--- config.mk ---
export PLATFORM = ihp-sg13g2
export DESIGN_NAME = frc_dither_flat
export DESIGN_NICKNAME = d
export VERILOG_FILES = /design/src/rtl/frc_dither_if.sv /design/src/rtl/frc_dither.sv /design/src/flat_wrapper.sv
export SDC_FILE = /design/constraint.sdc
export NUM_CORES = 1
export LEC_CHECK = 0
export CAP_MARGIN = 20
export CORE_ASPECT_RATIO = 0.5
export CORE_UTILIZATION = 41
export CTS_BUF_LIST = sg13g2_buf_8
export CTS_CLUSTER_DIAMETER = 50
export DETAILED_ROUTE_END_ITERATION = 10
export DONT_BUFFER_PORTS = 1
export GPL_ROUTABILITY_DRIVEN = 0
export PLACE_DENSITY = 0.58
export REMOVE_ABC_BUFFERS = 1
export SLEW_MARGIN = 20
export SYNTH_ARGS = -nofsm -noshare
export SYNTH_HDL_FRONTEND = slang
export SYNTH_SLANG_ARGS = --single-unit
--- constraint.sdc ---
create_clock -name clk -period 5.3 [get_ports clk]
set_input_delay 1.06 -clock clk [delete_from_list [all_inputs] [get_ports clk]]
set_output_delay 1.06 -clock clk [all_outputs]
set_load 0.05 [all_outputs]
--- src/rtl/frc_dither_if.sv ---
// Pixel stream into the FRC dithering engine and the dithered subpixel bits out of it.
// The pixel source is the master; the engine is the slave.
interface frc_dither_if #(
  parameter int unsigned CHANNELS = 3,
  parameter int unsigned IN_BITS  = 5
) ();

  logic                          flm;
  logic                          lp;
  logic [1:0]                    mode;
  logic                          pix_valid;
  logic [CHANNELS*IN_BITS-1:0]   pix_data;
  logic                          out_valid;
  logic [CHANNELS-1:0]           out_data;

  modport master (
    output flm, lp, mode, pix_valid, pix_data,
    input  out_valid, out_data
  );

  modport slave (
    input  flm, lp, mode, pix_valid, pix_data,
    output out_valid, out_data
  );

endinterface

--- src/rtl/frc_dither.sv ---
// Frame-rate-control dither: maps each gray level to one drive bit per subpixel.
// The bit pattern is evenly spread over 2^IN_BITS frames, with optional spatial phase offsets.
module frc_dither #(
  parameter int unsigned CHANNELS = 3,
  parameter int unsigned IN_BITS  = 5,
  parameter int unsigned X_BITS   = 10,
  parameter int unsigned Y_BITS   = 9,
  parameter int unsigned XK       = 5,
  parameter int unsigned YK       = 3,
  parameter int unsigned CK       = 11
) (
  input  logic         clk,
  input  logic         rst,
  frc_dither_if.slave  bus
);

  localparam int unsigned W = IN_BITS;
  localparam int unsigned C = CHANNELS;

  localparam logic [W-1:0] XK_W = W'(XK);
  localparam logic [W-1:0] YK_W = W'(YK);

  // Frame / line / pixel position trackers
  logic [W-1:0]      frame_cnt;
  logic [X_BITS-1:0] x_cnt;
  logic [Y_BITS-1:0] y_cnt;

  // Position the pixel in this cycle is dithered at (strobes take effect first)
  logic [W-1:0]      f_eff;
  logic [X_BITS-1:0] x_eff;
  logic [Y_BITS-1:0] y_eff;

  logic [W-1:0]        base_ph;
  logic [C-1:0][W-1:0] ph_nxt;

  // Stage 1 pipeline registers
  logic                s1_valid;
  logic [1:0]          s1_mode;
  logic [C-1:0][W-1:0] s1_lvl;
  logic [C-1:0][W-1:0] s1_ph;

  logic [C-1:0] dith;

  // flm wins over lp; both restart the pixel count
  always_comb begin
    f_eff = frame_cnt;
    x_eff = x_cnt;
    y_eff = y_cnt;
    if (bus.flm) begin
      f_eff = frame_cnt + W'(1);
      x_eff = '0;
      y_eff = '0;
    end else if (bus.lp) begin
      y_eff = y_cnt + Y_BITS'(1);
      x_eff = '0;
    end
  end

  always_ff @(posedge clk or posedge rst) begin
    if (rst) begin
      frame_cnt <= '0;
      x_cnt     <= '0;
      y_cnt     <= '0;
    end else begin
      frame_cnt <= f_eff;
      y_cnt     <= y_eff;
      x_cnt     <= bus.pix_valid ? x_eff + X_BITS'(1) : x_eff;
    end
  end

  // Only the low IN_BITS of each position term matter modulo the FRC period
  assign base_ph = f_eff + XK_W * W'(x_eff) + YK_W * W'(y_eff);

  for (genvar c = 0; c < int'(C); c++) begin : g_phase
    localparam logic [W-1:0] CH_OFS = W'(CK * unsigned'(c));
    assign ph_nxt[c] = bus.mode[1] ? base_ph + CH_OFS : f_eff;
  end

  always_ff @(posedge clk or posedge rst) begin
    if (rst) begin
      s1_valid <= 1'b0;
      s1_mode  <= '0;
      s1_lvl   <= '0;
      s1_ph    <= '0;
    end else begin
      s1_valid <= bus.pix_valid;
      if (bus.pix_valid) begin
        s1_mode <= bus.mode;
        s1_lvl  <= bus.pix_data;
        s1_ph   <= ph_nxt;
      end
    end
  end

  // out = carry of (ph*L mod P) + L; full-scale level is forced on since ph = 0 would miss it
  for (genvar c = 0; c < int'(C); c++) begin : g_dither
    logic [W-1:0] prod;
    logic [W:0]   sum;

    assign prod    = s1_ph[c] * s1_lvl[c];
    assign sum     = {1'b0, prod} + {1'b0, s1_lvl[c]};
    assign dith[c] = (s1_mode == 2'b00) ? s1_lvl[c][W-1] :
                     (&s1_lvl[c])       ? 1'b1           :
                                          sum[W];
  end

  // Stage 2: output register holds its value between valid beats
  always_ff @(posedge clk or posedge rst) begin
    if (rst) begin
      bus.out_valid <= 1'b0;
      bus.out_data  <= '0;
    end else begin
      bus.out_valid <= s1_valid;
      if (s1_valid) begin
        bus.out_data <= dith;
      end
    end
  end

endmodule

--- src/flat_wrapper.sv ---
// flat-port wrapper written by rule: the top's interface ports become plain ports
module frc_dither_flat 
#(
  parameter int unsigned CHANNELS = 3,
  parameter int unsigned IN_BITS  = 5,
  parameter int unsigned X_BITS   = 10,
  parameter int unsigned Y_BITS   = 9,
  parameter int unsigned XK       = 5,
  parameter int unsigned YK       = 3,
  parameter int unsigned CK       = 11
)
  (clk, rst, bus_flm, bus_lp, bus_mode, bus_pix_valid, bus_pix_data, bus_out_valid, bus_out_data);
  frc_dither_if #(.CHANNELS(CHANNELS), .IN_BITS(IN_BITS)) bus_i ();
  input  logic clk;
  input  logic rst;
  input wire logic [$bits(bus_i.flm)-1:0] bus_flm;
  input wire logic [$bits(bus_i.lp)-1:0] bus_lp;
  input wire logic [$bits(bus_i.mode)-1:0] bus_mode;
  input wire logic [$bits(bus_i.pix_valid)-1:0] bus_pix_valid;
  input wire logic [$bits(bus_i.pix_data)-1:0] bus_pix_data;
  output wire logic [$bits(bus_i.out_valid)-1:0] bus_out_valid;
  output wire logic [$bits(bus_i.out_data)-1:0] bus_out_data;
  assign bus_i.flm = bus_flm;
  assign bus_i.lp = bus_lp;
  assign bus_i.mode = bus_mode;
  assign bus_i.pix_valid = bus_pix_valid;
  assign bus_i.pix_data = bus_pix_data;
  assign bus_out_valid = bus_i.out_valid;
  assign bus_out_data = bus_i.out_data;
  frc_dither #(.CHANNELS(CHANNELS), .IN_BITS(IN_BITS), .X_BITS(X_BITS), .Y_BITS(Y_BITS), .XK(XK), .YK(YK), .CK(CK)) u_core (.clk(clk), .rst(rst), .bus(bus_i));
endmodule
==> impl_metrics.yaml, run 1 <==
setup_path:
  worst_path_largest_cell_delay_ps: 240
  critPathMaxFanout: 20
  reg2reg_slack_ps: 3100
  critPathBufInv: 0
  crit_path_cell_trace: "and3_1 -> and2_2 -> xor2_1 -> xor2_1 -> xnor2_1 -> o21ai_1 -> a221oi_1 -> xnor2_1 -> xor2_1 -> o21ai_1"
  worstPathArrival_ps: 2720
  startpoint_type: "input pin"
  ff2ff_path_depth: 11
  worstPathRequired_ps: 5360
  critPathTopFamily: "XOR/XNOR gates"
  slowest_stage: "xor2_1"
  critPathCaptureType: "flip-flop"
  path_class: "input pin to flip-flop"
  reg2reg_from: "u_core.y_cnt[0]$_DFF_PP0_"
  r2r_end: "u_core.s1_ph[13]$_DFFE_PP0P_"
  cp_common_cell: "xor2_1"
timing:
  worst_pin_slew_ps: 392
  slew_viol_final: 0
  setup_viol: 0
  fin_crit_sh_pct: 50.2
  timing.fmax_mhz: 376
  rsz0062_at_grt: "no"
  fin_crit_ps: 2660
  tns_ps: 0
  skew_ps: 4.48
  drv_fanout: 0
  timing.final.ws_setup_ps: 2640
  hold_viol: 0
  hold_ws_ps: 269
  max-slew-margin-rel_pct: 84.4
yosys:
  syn-cell-area_um2: 7190
  ys_seq_area_share_pct: 34.7
  synthSimpleGateAreaFrac_pct: 21.8
  synth_compound_area_share_pct: 15.5
  synth.distinct_cells: 31
  synth_xor_area_share_pct: 15.1
  syn_inst: 506
  synth_flop_cell: "dfrbpq_1"
  synth_seq_cells: 51
  avgSynthCellArea_um2: 14.2
  synthMuxAreaShare_pct: 6.56
  synth_comb_area_leader: "simple AND/OR/NAND/NOR gates"
  ys_warn_count: 1
die:
  initial_core_util_pct: 42.5
  ios: 26
  die_area_um2: 28600
  tap_cells: 0
  fp.coreArea_um2: 16900
  die_w_um: 222
  row_count: 24
  dieHeight_um: 129
global_routing:
  grt_pass1_vias: 3228
  gr-total-overflow: 0
  antenna_found_initial: 0
  grt_max_degree: 38
  grt_first_pass_wirelength_um: 19300
  grt_usage_pct: 5.73
clocking:
  cts_resized: 0
  cts_tree: "done"
  clk_latency_ps: 180
  clkSlewWorstSetupHoldPaths_ps: 30
  cts_max_level: 3
  clock-sinks: 51
  cts_setup_buffers: 0
  clockBufferDepth: 2
  cts_buffers: 9
  cts-hold-fix-buffers: 0
  root_buffer: "buf_8"
layout:
  drive_above_1_share_pct: 2.20
  design_area_um2: 7220
  synthToLayoutAreaGrowth_pct: 0.353
  fill_cells: 1040
  mostFrequentLayoutCells: "xnor2_1 (57), nand2_1 (55), dfrbpq_1 (51)"
  final_common_cell: "xnor2_1"
  final_cell_count_no_fill: 500
  fin_nets: 519
  diodes: 0
  final_util_pct: 42.6
detailed_routing:
  viasPerCell: 6.47
  vias: 3234
  drtAntennaViolNets: 0
  wl_per_cell_um: 23.9
  dr.pass1.iters: 6
  drc: 0
  wl_um: 11900
  drt_iter0_markers: 156
pwr:
  power.density_nw_per_um2: 231
  power_mw: 1.66
  p_leak_nw: 638
  max-vdd-ir-drop_uv: 5140
min_path:
  hold_depth: 0
  hold_path_class: "flip-flop to flip-flop"
  min_from: "u_core.s1_valid$_DFF_PP0_"
  holdPathEnd: "u_core.bus.out_valid$_DFF_PP0_"
placed_design:
  dp_slack_ps: 2460
  dp_cells: 486
  dpl-instance-area_um2: 6980
  numPortBuffers: 0
  hpwl_um: 8910
outcome:
  outcome: "finished clean"
run:
  drv_cap: 0
worst max path at each step:
stage / slack, ps / end / start / cells past startpoint
finish: 2640 / u_core.s1_ph[9]$_DFFE_PP0P_ / bus_flm / 10
global route: 2500 / u_core.s1_ph[9]$_DFFE_PP0P_ / bus_flm / 10
CTS: 2650 / u_core.s1_ph[9]$_DFFE_PP0P_ / bus_flm / 10
detailed placement: 2460 / u_core.s1_ph[9]$_DFFE_PP0P_ / bus_flm / 10
global placement: 2540 / u_core.s1_ph[9]$_DFFE_PP0P_ / bus_flm / 10
floorplan: 2700 / u_core.s1_ph[9]$_DFFE_PP0P_ / bus_flm / 10
routing by layer:
metal | up-vias | global-route usage, % | wire length (um)
Metal1 | 1728 | - | -
Metal2 | 1468 | 13.6 | 6260
Metal3 | 38 | 9.73 | 5490
Metal4 | 0 | 0 | 188
Metal5 | - | 0 | 0
registers in the layout, summed over array words and instances (netlist names):
register	count
u_core.s1_ph	14
u_core.y_cnt	5
u_core.frame_cnt	5
u_core.s1_valid	1
u_core.bus.out_data	3
u_core.x_cnt	5
u_core.bus.out_valid	1
u_core.s1_lvl	15
u_core.s1_mode	2
cells by family (layout without fill, tap and decap cells):
kind of cell	after synthesis	in the layout
compound gates	112	112
xor+xnor	75	75
buf+inv	56	50
flops	51	51
mux	26	26
simple gates	186	186
power by group:
part	total, mW	switching (mW)	internal (mW)
Clock	0.231	0.102	0.128
Sequential	0.741	0.0913	0.649
Combinational	0.693	0.369	0.324
synthesized netlist by cell type (all sizes together) (3+ instances only):
| cell | number | area share, % |
|---|---|---|
| nand3 | 19 | 2.4 |
| a221oi | 6 | 1.2 |
| a21oi | 41 | 5.2 |
| dfrbpq | 51 | 35 |
| xor2 | 18 | 3.6 |
| or2 | 5 | 0.63 |
| a22oi | 11 | 1.7 |
| nand2b | 14 | 1.8 |
| o21ai | 41 | 5.2 |
| inv | 15 | 1.2 |
| a21o | 13 | 2.3 |
| xnor2 | 57 | 12 |
| buf | 41 | 5.1 |
| nor3 | 5 | 0.63 |
| nor2b | 6 | 0.76 |
| nand4 | 10 | 1.5 |
| nand2 | 55 | 5.6 |
| and2 | 20 | 2.5 |
| and3 | 3 | 0.53 |
| mux2 | 26 | 6.6 |
| nor2 | 42 | 4.2 |
layout make-up:
type / instances / area [um^2] / share of cell area (%)
Multi-Input combinational cell: 399 / 4240 / 58.8
Inverter: 15 / 83.5 / 1.16
Clock inverter: 5 / 27.2 / 0.377
Timing Repair Buffer: 21 / 152 / 2.11
Sequential cell: 51 / 2500 / 34.6
Clock buffer: 9 / 212 / 2.94
Note: power is estimated with default switching activity, not from simulation.
==> inputs of run 2 (changes only) <==
- PLACE_DENSITY: 0.58 -> 0.6
- clock period: 5.3 -> 2.35 ns (I/O delays scaled with it)
==> run 2 against run 1 <==
- global-route usage up 0.13 points
- non-clock buffer count grew 5
- worst hold slack better by 0.68 ps
- critical path depth unchanged
- design area rose by 0.50%
- die area unchanged
- clock power grew 120%
- register-to-register slack got worse by 2800 ps
- routed wire length is 0.13% lower
- via count rose by 0.68%
- critical path type is now flip-flop to flip-flop
- critical endpoint is now u_core.s1_ph[14]$_DFFE_PP0P_
- largest power group unchanged
==> impl_metrics.yaml, run 2 (synthesis gave the netlist of run 1 again) <==
layout:
  synthToLayoutAreaGrowth_pct: 0.858
  final_util_pct: 42.8
  largest-register: "u_core.s1_lvl"
  mostFrequentLayoutCells: "xnor2_1 (57), nand2_1 (55), dfrbpq_1 (51)"
  fin_nets: 524
  final_cell_count_no_fill: 505
  top_regs: "u_core.s1_lvl (15), u_core.s1_ph (14)"
  largest_register_ff_count: 15
  diodes: 0
  design_area_um2: 7250
  drive_above_1_share_pct: 2.18
  final_common_cell: "xnor2_1"
clocking:
  cts-hold-fix-buffers: 0
  cts_setup_buffers: 0
  cts_tree: "done"
  clk_latency_ps: 180
  clkSlewWorstSetupHoldPaths_ps: 30
  root_buffer: "buf_8"
  cts_resized: 0
  cts_buffers: 9
  clockBufferDepth: 2
  clock-sinks: 51
  cts_max_level: 3
detailed_routing:
  drtAntennaViolNets: 0
  viasPerCell: 6.45
  drt_iter0_markers: 143
  wl_um: 11900
  wl_per_cell_um: 23.6
  dr.pass1.iters: 4
  vias: 3256
  drc: 0
timing:
  drv_fanout: 0
  max-slew-margin-rel_pct: 85.2
  setup_viol: 0
  fin_crit_ps: 2050
  slew_viol_final: 0
  rsz0062_at_grt: "no"
  skew_ps: 4.55
  worst_pin_slew_ps: 370
  hold_viol: 0
  fin_crit_sh_pct: 87.1
  tns_ps: 0
  timing.fmax_mhz: 489
min_path:
  min_from: "u_core.s1_valid$_DFF_PP0_"
  hold_path_class: "flip-flop to flip-flop"
  holdPathEnd: "u_core.bus.out_valid$_DFF_PP0_"
  hold_depth: 0
setup_path:
  critPathMaxFanout: 8
  path_class: "flip-flop to flip-flop"
  reg2reg_from: "u_core.frame_cnt[0]$_DFF_PP0_"
  critPathCaptureType: "flip-flop"
  worstPathRequired_ps: 2400
  worstPathArrival_ps: 2090
  reg2reg_slack_ps: 300
  startpoint_type: "flip-flop"
  r2r_end: "u_core.s1_ph[14]$_DFFE_PP0P_"
  ff2ff_path_depth: 10
pwr:
  max-vdd-ir-drop_uv: 14100
  sw_frac_of_total_pct: 33.7
  p_int_mw: 2.49
  switchingPower_mw: 1.27
  power.density_nw_per_um2: 519
  power_mw: 3.76
  seq_power_share_pct: 44.4
  clockPowerShare_pct: 13.7
  p_leak_nw: 635
  combPwrFrac_pct: 41.9
placed_design:
  dpl-instance-area_um2: 7010
  numPortBuffers: 0
  dp_cells: 491
  hpwl_um: 9010
global_routing:
  antenna_found_initial: 0
  grt_first_pass_wirelength_um: 19800
  use_metal4_pct: 0.0798
  metal3_usage_pct: 10.2
  busiest_layer: "Metal2"
  grt_pass1_vias: 3358
  grt_max_degree: 38
  grt_use_metal2_pct: 13.5
  gr-total-overflow: 0
  grt_usage_pct: 5.85
die:
  initial_core_util_pct: 42.5
  row_count: 24
  die_area_um2: 28600
  tap_cells: 0
  ios: 26
  die_w_um: 222
  dieHeight_um: 129
  fp.coreArea_um2: 16900
run:
  drv_cap: 0
outcome:
  outcome: "finished clean"
## run 2: layout make-up
cell class	count	area, um^2
Inverter	15	83.5
Multi-Input combinational cell	399	4240
Timing Repair Buffer	26	189
Clock inverter	5	27.2
Fill cell	1062	9690
Clock buffer	9	212
Sequential cell	51	2500
## run 2: worst max-delay path: stages, from the launching register on
cell and delay [ps]:
dfrbpq_1 310, and3_1 180, and2_2 120, xor2_1 130
xor2_1 230, xnor2_1 210, o21ai_1 110, a221oi_1 180
xnor2_1 220, xnor2_1 140, o21ai_1 90
## run 2: worst max-delay path by stage
stage,startpoint,end,slack [ps],depth (start not counted)
6_report,u_core.frame_cnt[0]$_DFF_PP0_,u_core.s1_ph[14]$_DFFE_PP0P_,300,10
5_1_grt,u_core.frame_cnt[0]$_DFF_PP0_,u_core.s1_ph[14]$_DFFE_PP0P_,100,10
4_1_cts,u_core.frame_cnt[0]$_DFF_PP0_,u_core.s1_ph[14]$_DFFE_PP0P_,300,10
3_5_place_dp,bus_lp,u_core.s1_ph[4]$_DFFE_PP0P_,180,10
3_3_place_gp,bus_lp,u_core.s1_ph[4]$_DFFE_PP0P_,200,10
2_1_floorplan,bus_flm,u_core.s1_ph[9]$_DFFE_PP0P_,340,10
## run 2: metrics by stage
stage / worst slack [ps] / hold WS (ps)
finish: 304 / 270
global route: 104 / 285
CTS: 303 / 274
detailed placement: 180 / 263
global placement: 204 / 260
floorplan: 340 / 235
## run 2: per-layer routing
| metal | vias to the layer above | part of all wire (%) | routed length (um) |
|---|---|---|---|
| Metal5 | - | 0.13 | 15 |
| Metal4 | 6 | 1.8 | 217 |
| Metal2 | 1471 | 50 | 6010 |
| Metal3 | 41 | 48 | 5680 |
| Metal1 | 1738 | - | - |
## run 2: power groups by stage
stage	Clock (mW)	Sequential, mW	Combinational [mW]
after floorplan	0	1.66	1.26
after global placement	0	1.69	1.55
after detailed placement	0	1.69	1.57
after CTS	0.531	1.68	1.57
after global routing	0.566	1.70	1.77
final	0.514	1.67	1.58
==> inputs of run 3 (changes only) <==
==> constraint.sdc (replaced) <==
create_clock -name clk -period 2.35 [get_ports clk]
set_input_delay 0.1175 -clock clk [delete_from_list [all_inputs] [get_ports clk]]
set_output_delay 0.1175 -clock clk [all_outputs]
set_load 0.05 [all_outputs]
==> run 3 against run 2 <==
- global-route usage increased by 0.090 points
- sequential cell count unchanged
- cell count increased by 0.79%
- sequential power about the same
- utilization increased by 0.34 points
- critical path depth increased by 3
- clock power about the same
- maximum frequency decreased by 3.7%
==> impl_metrics.yaml, run 3 (synthesis gave the netlist of run 1 again) <==
clocking:
  cts_resized: 0
  cts_max_level: 3
  cts_buffers: 9
  clockBufferDepth: 2
  root_buffer: "buf_8"
  clock-sinks: 51
  clk_latency_ps: 180
  cts_tree: "done"
  clkSlewWorstSetupHoldPaths_ps: 30
setup_path:
  startpoint_type: "flip-flop"
  worst_path_largest_cell_delay_ps: 280
  cp-startpoint: "u_core.frame_cnt[0]$_DFF_PP0_"
  critPathBufInv: 3
  ff2ff_path_depth: 13
  critPathCaptureType: "flip-flop"
  critPathMaxFanout: 8
  r2r_end: "u_core.s1_ph[4]$_DFFE_PP0P_"
  crit_cells: 13
  path_class: "flip-flop to flip-flop"
  critPathTopFamily: "XOR/XNOR gates"
  slowest_stage: "dfrbpq_1"
  crit_path_cell_trace: "and3_1 -> and2_2 -> xor2_1 -> xor2_1 -> buf_1 -> buf_1 -> a22oi_1 -> nor3_1 -> xnor2_1 -> xnor2_1 -> buf_2 -> a21oi_1 -> a21o_1"
  worstPathArrival_ps: 2190
  reg2reg_from: "u_core.frame_cnt[0]$_DFF_PP0_"
  reg2reg_slack_ps: 220
  worstPathRequired_ps: 2410
  critPathCapture: "u_core.s1_ph[4]$_DFFE_PP0P_"
min_path:
  hold_path_class: "input pin to flip-flop"
  min_from: "bus_pix_valid"
timing:
  fin_crit_ps: 2130
  slew_viol_final: 0
  fin_crit_sh_pct: 90.4
  setup_viol: 0
  hold_viol: 0
  worst_pin_slew_ps: 367
  rsz0062_at_grt: "no"
  timing.fmax_mhz: 471
  tns_ps: 0
  skew_ps: 3.50
  max-slew-margin-rel_pct: 85.4
  drv_fanout: 0
pwr:
  power.density_nw_per_um2: 521
  switchingPower_mw: 1.28
  seq_power_share_pct: 43.6
  clockPowerShare_pct: 13.6
  max-vdd-ir-drop_uv: 13100
  p_leak_nw: 631
  p_int_mw: 2.52
  combPwrFrac_pct: 42.8
  sw_frac_of_total_pct: 33.7
die:
  initial_core_util_pct: 42.5
  ios: 26
  fp.coreArea_um2: 16900
  dieHeight_um: 129
  die_area_um2: 28600
  row_count: 24
  tap_cells: 0
  die_w_um: 222
detailed_routing:
  drt_iter0_markers: 141
  vias: 3253
  wl_um: 12100
  drc: 0
  wl_per_cell_um: 23.7
  drtAntennaViolNets: 0
  dr.pass1.iters: 4
  viasPerCell: 6.39
layout:
  final_common_cell: "xnor2_1"
  drive_above_1_share_pct: 2.75
  largest-register: "u_core.s1_lvl"
  mostFrequentLayoutCells: "xnor2_1 (57), nand2_1 (55), dfrbpq_1 (51)"
  largest_register_ff_count: 15
  top_regs: "u_core.s1_lvl (15), u_core.s1_ph (14)"
  synthToLayoutAreaGrowth_pct: 1.66
  fin_nets: 528
  final_cell_count_no_fill: 509
  diodes: 0
  final_util_pct: 43.2
global_routing:
  grt_first_pass_wirelength_um: 19800
  grt_pass1_vias: 3250
  gr-total-overflow: 0
  grt_use_metal2_pct: 13.9
  antenna_found_initial: 0
  grt_max_degree: 38
  grt_usage_pct: 5.94
  use_metal4_pct: 0
  busiest_layer: "Metal2"
  metal3_usage_pct: 10.2
outcome:
  outcome: "finished clean"
placed_design:
  hpwl_um: 8920
  numPortBuffers: 0
  dp_cells: 487
run:
  drv_cap: 0
-- run 3: cell types whose count changed in the layout (fill, tap and decap cells not counted) --
cell / delta
buf_1: -1
dlygate4sd3_1: +2
buf_2: +2
buf_4: +1
-- run 3: per-stage QoR --
| stage | worst slack (ps) | power (mW) | hold slack (ps) | cell area [um^2] |
|---|---|---|---|---|
| global route | 2.86 | 4.08 | 18.9 | 7310 |
| finish | 225 | 3.81 | 23.8 | 7310 |
| global placement | 234 | 3.22 | 183 | 6990 |
| floorplan | 526 | 2.92 | 150 | 6830 |
| CTS | 164 | 3.77 | 23.9 | 7260 |
| detailed placement | 189 | 3.24 | 184 | 6990 |
-- run 3: final cells by class --
type	instances	area (um^2)
inverters	15	83.5
multi-input cells	399	4240
flip-flops and latches	51	2500
fillers	1052	9630
clock buffers	9	212
clock inverters	5	27.2
repair buffers	30	247
-- run 3: worst min path at each step --
stage | depth (start not counted) | to
4_1_cts | 2 | u_core.s1_mode[0]$_DFFE_PP0P_
2_1_floorplan | 0 | u_core.s1_valid$_DFF_PP0_
3_3_place_gp | 1 | u_core.y_cnt[2]$_DFF_PP0_
5_1_grt | 2 | u_core.s1_lvl[12]$_DFFE_PP0P_
6_report | 1 | u_core.s1_ph[7]$_DFFE_PP0P_
3_5_place_dp | 1 | u_core.y_cnt[3]$_DFF_PP0_
-- run 3: metal layers --
layer	wire (um)	share of wire (%)
Metal2	6130	51
Metal5	0	0
Metal3	5740	48
Metal4	194	1.6
-- run 3: worst reg2reg max path: stages (launching register included) --
cell and delay [ps]:
dfrbpq_1 280, and3_1 190, and2_2 130, xor2_1 230, xor2_1 240, buf_1 130, buf_1 80, a22oi_1 50
nor3_1 140, xnor2_1 130, xnor2_1 110, buf_2 120, a21oi_1 80, a21o_1 110
-- run 3: power groups by stage --
stage / Combinational (mW) / Clock [mW] / Sequential, mW
6_report: 1.63 / 0.516 / 1.66
5_1_grt: 1.82 / 0.567 / 1.69
4_1_cts: 1.57 / 0.533 / 1.66
3_5_place_dp: 1.56 / 0 / 1.67
3_3_place_gp: 1.55 / 0 / 1.67
2_1_floorplan: 1.26 / 0 / 1.66
-- run 3: repair_timing --
item / in CTS / in global routing
hold buffers: 2 / 0
setup buffers: 0 / 6
hold endpoints to repair: 5 / 0
setup endpoints to repair: 0 / 4
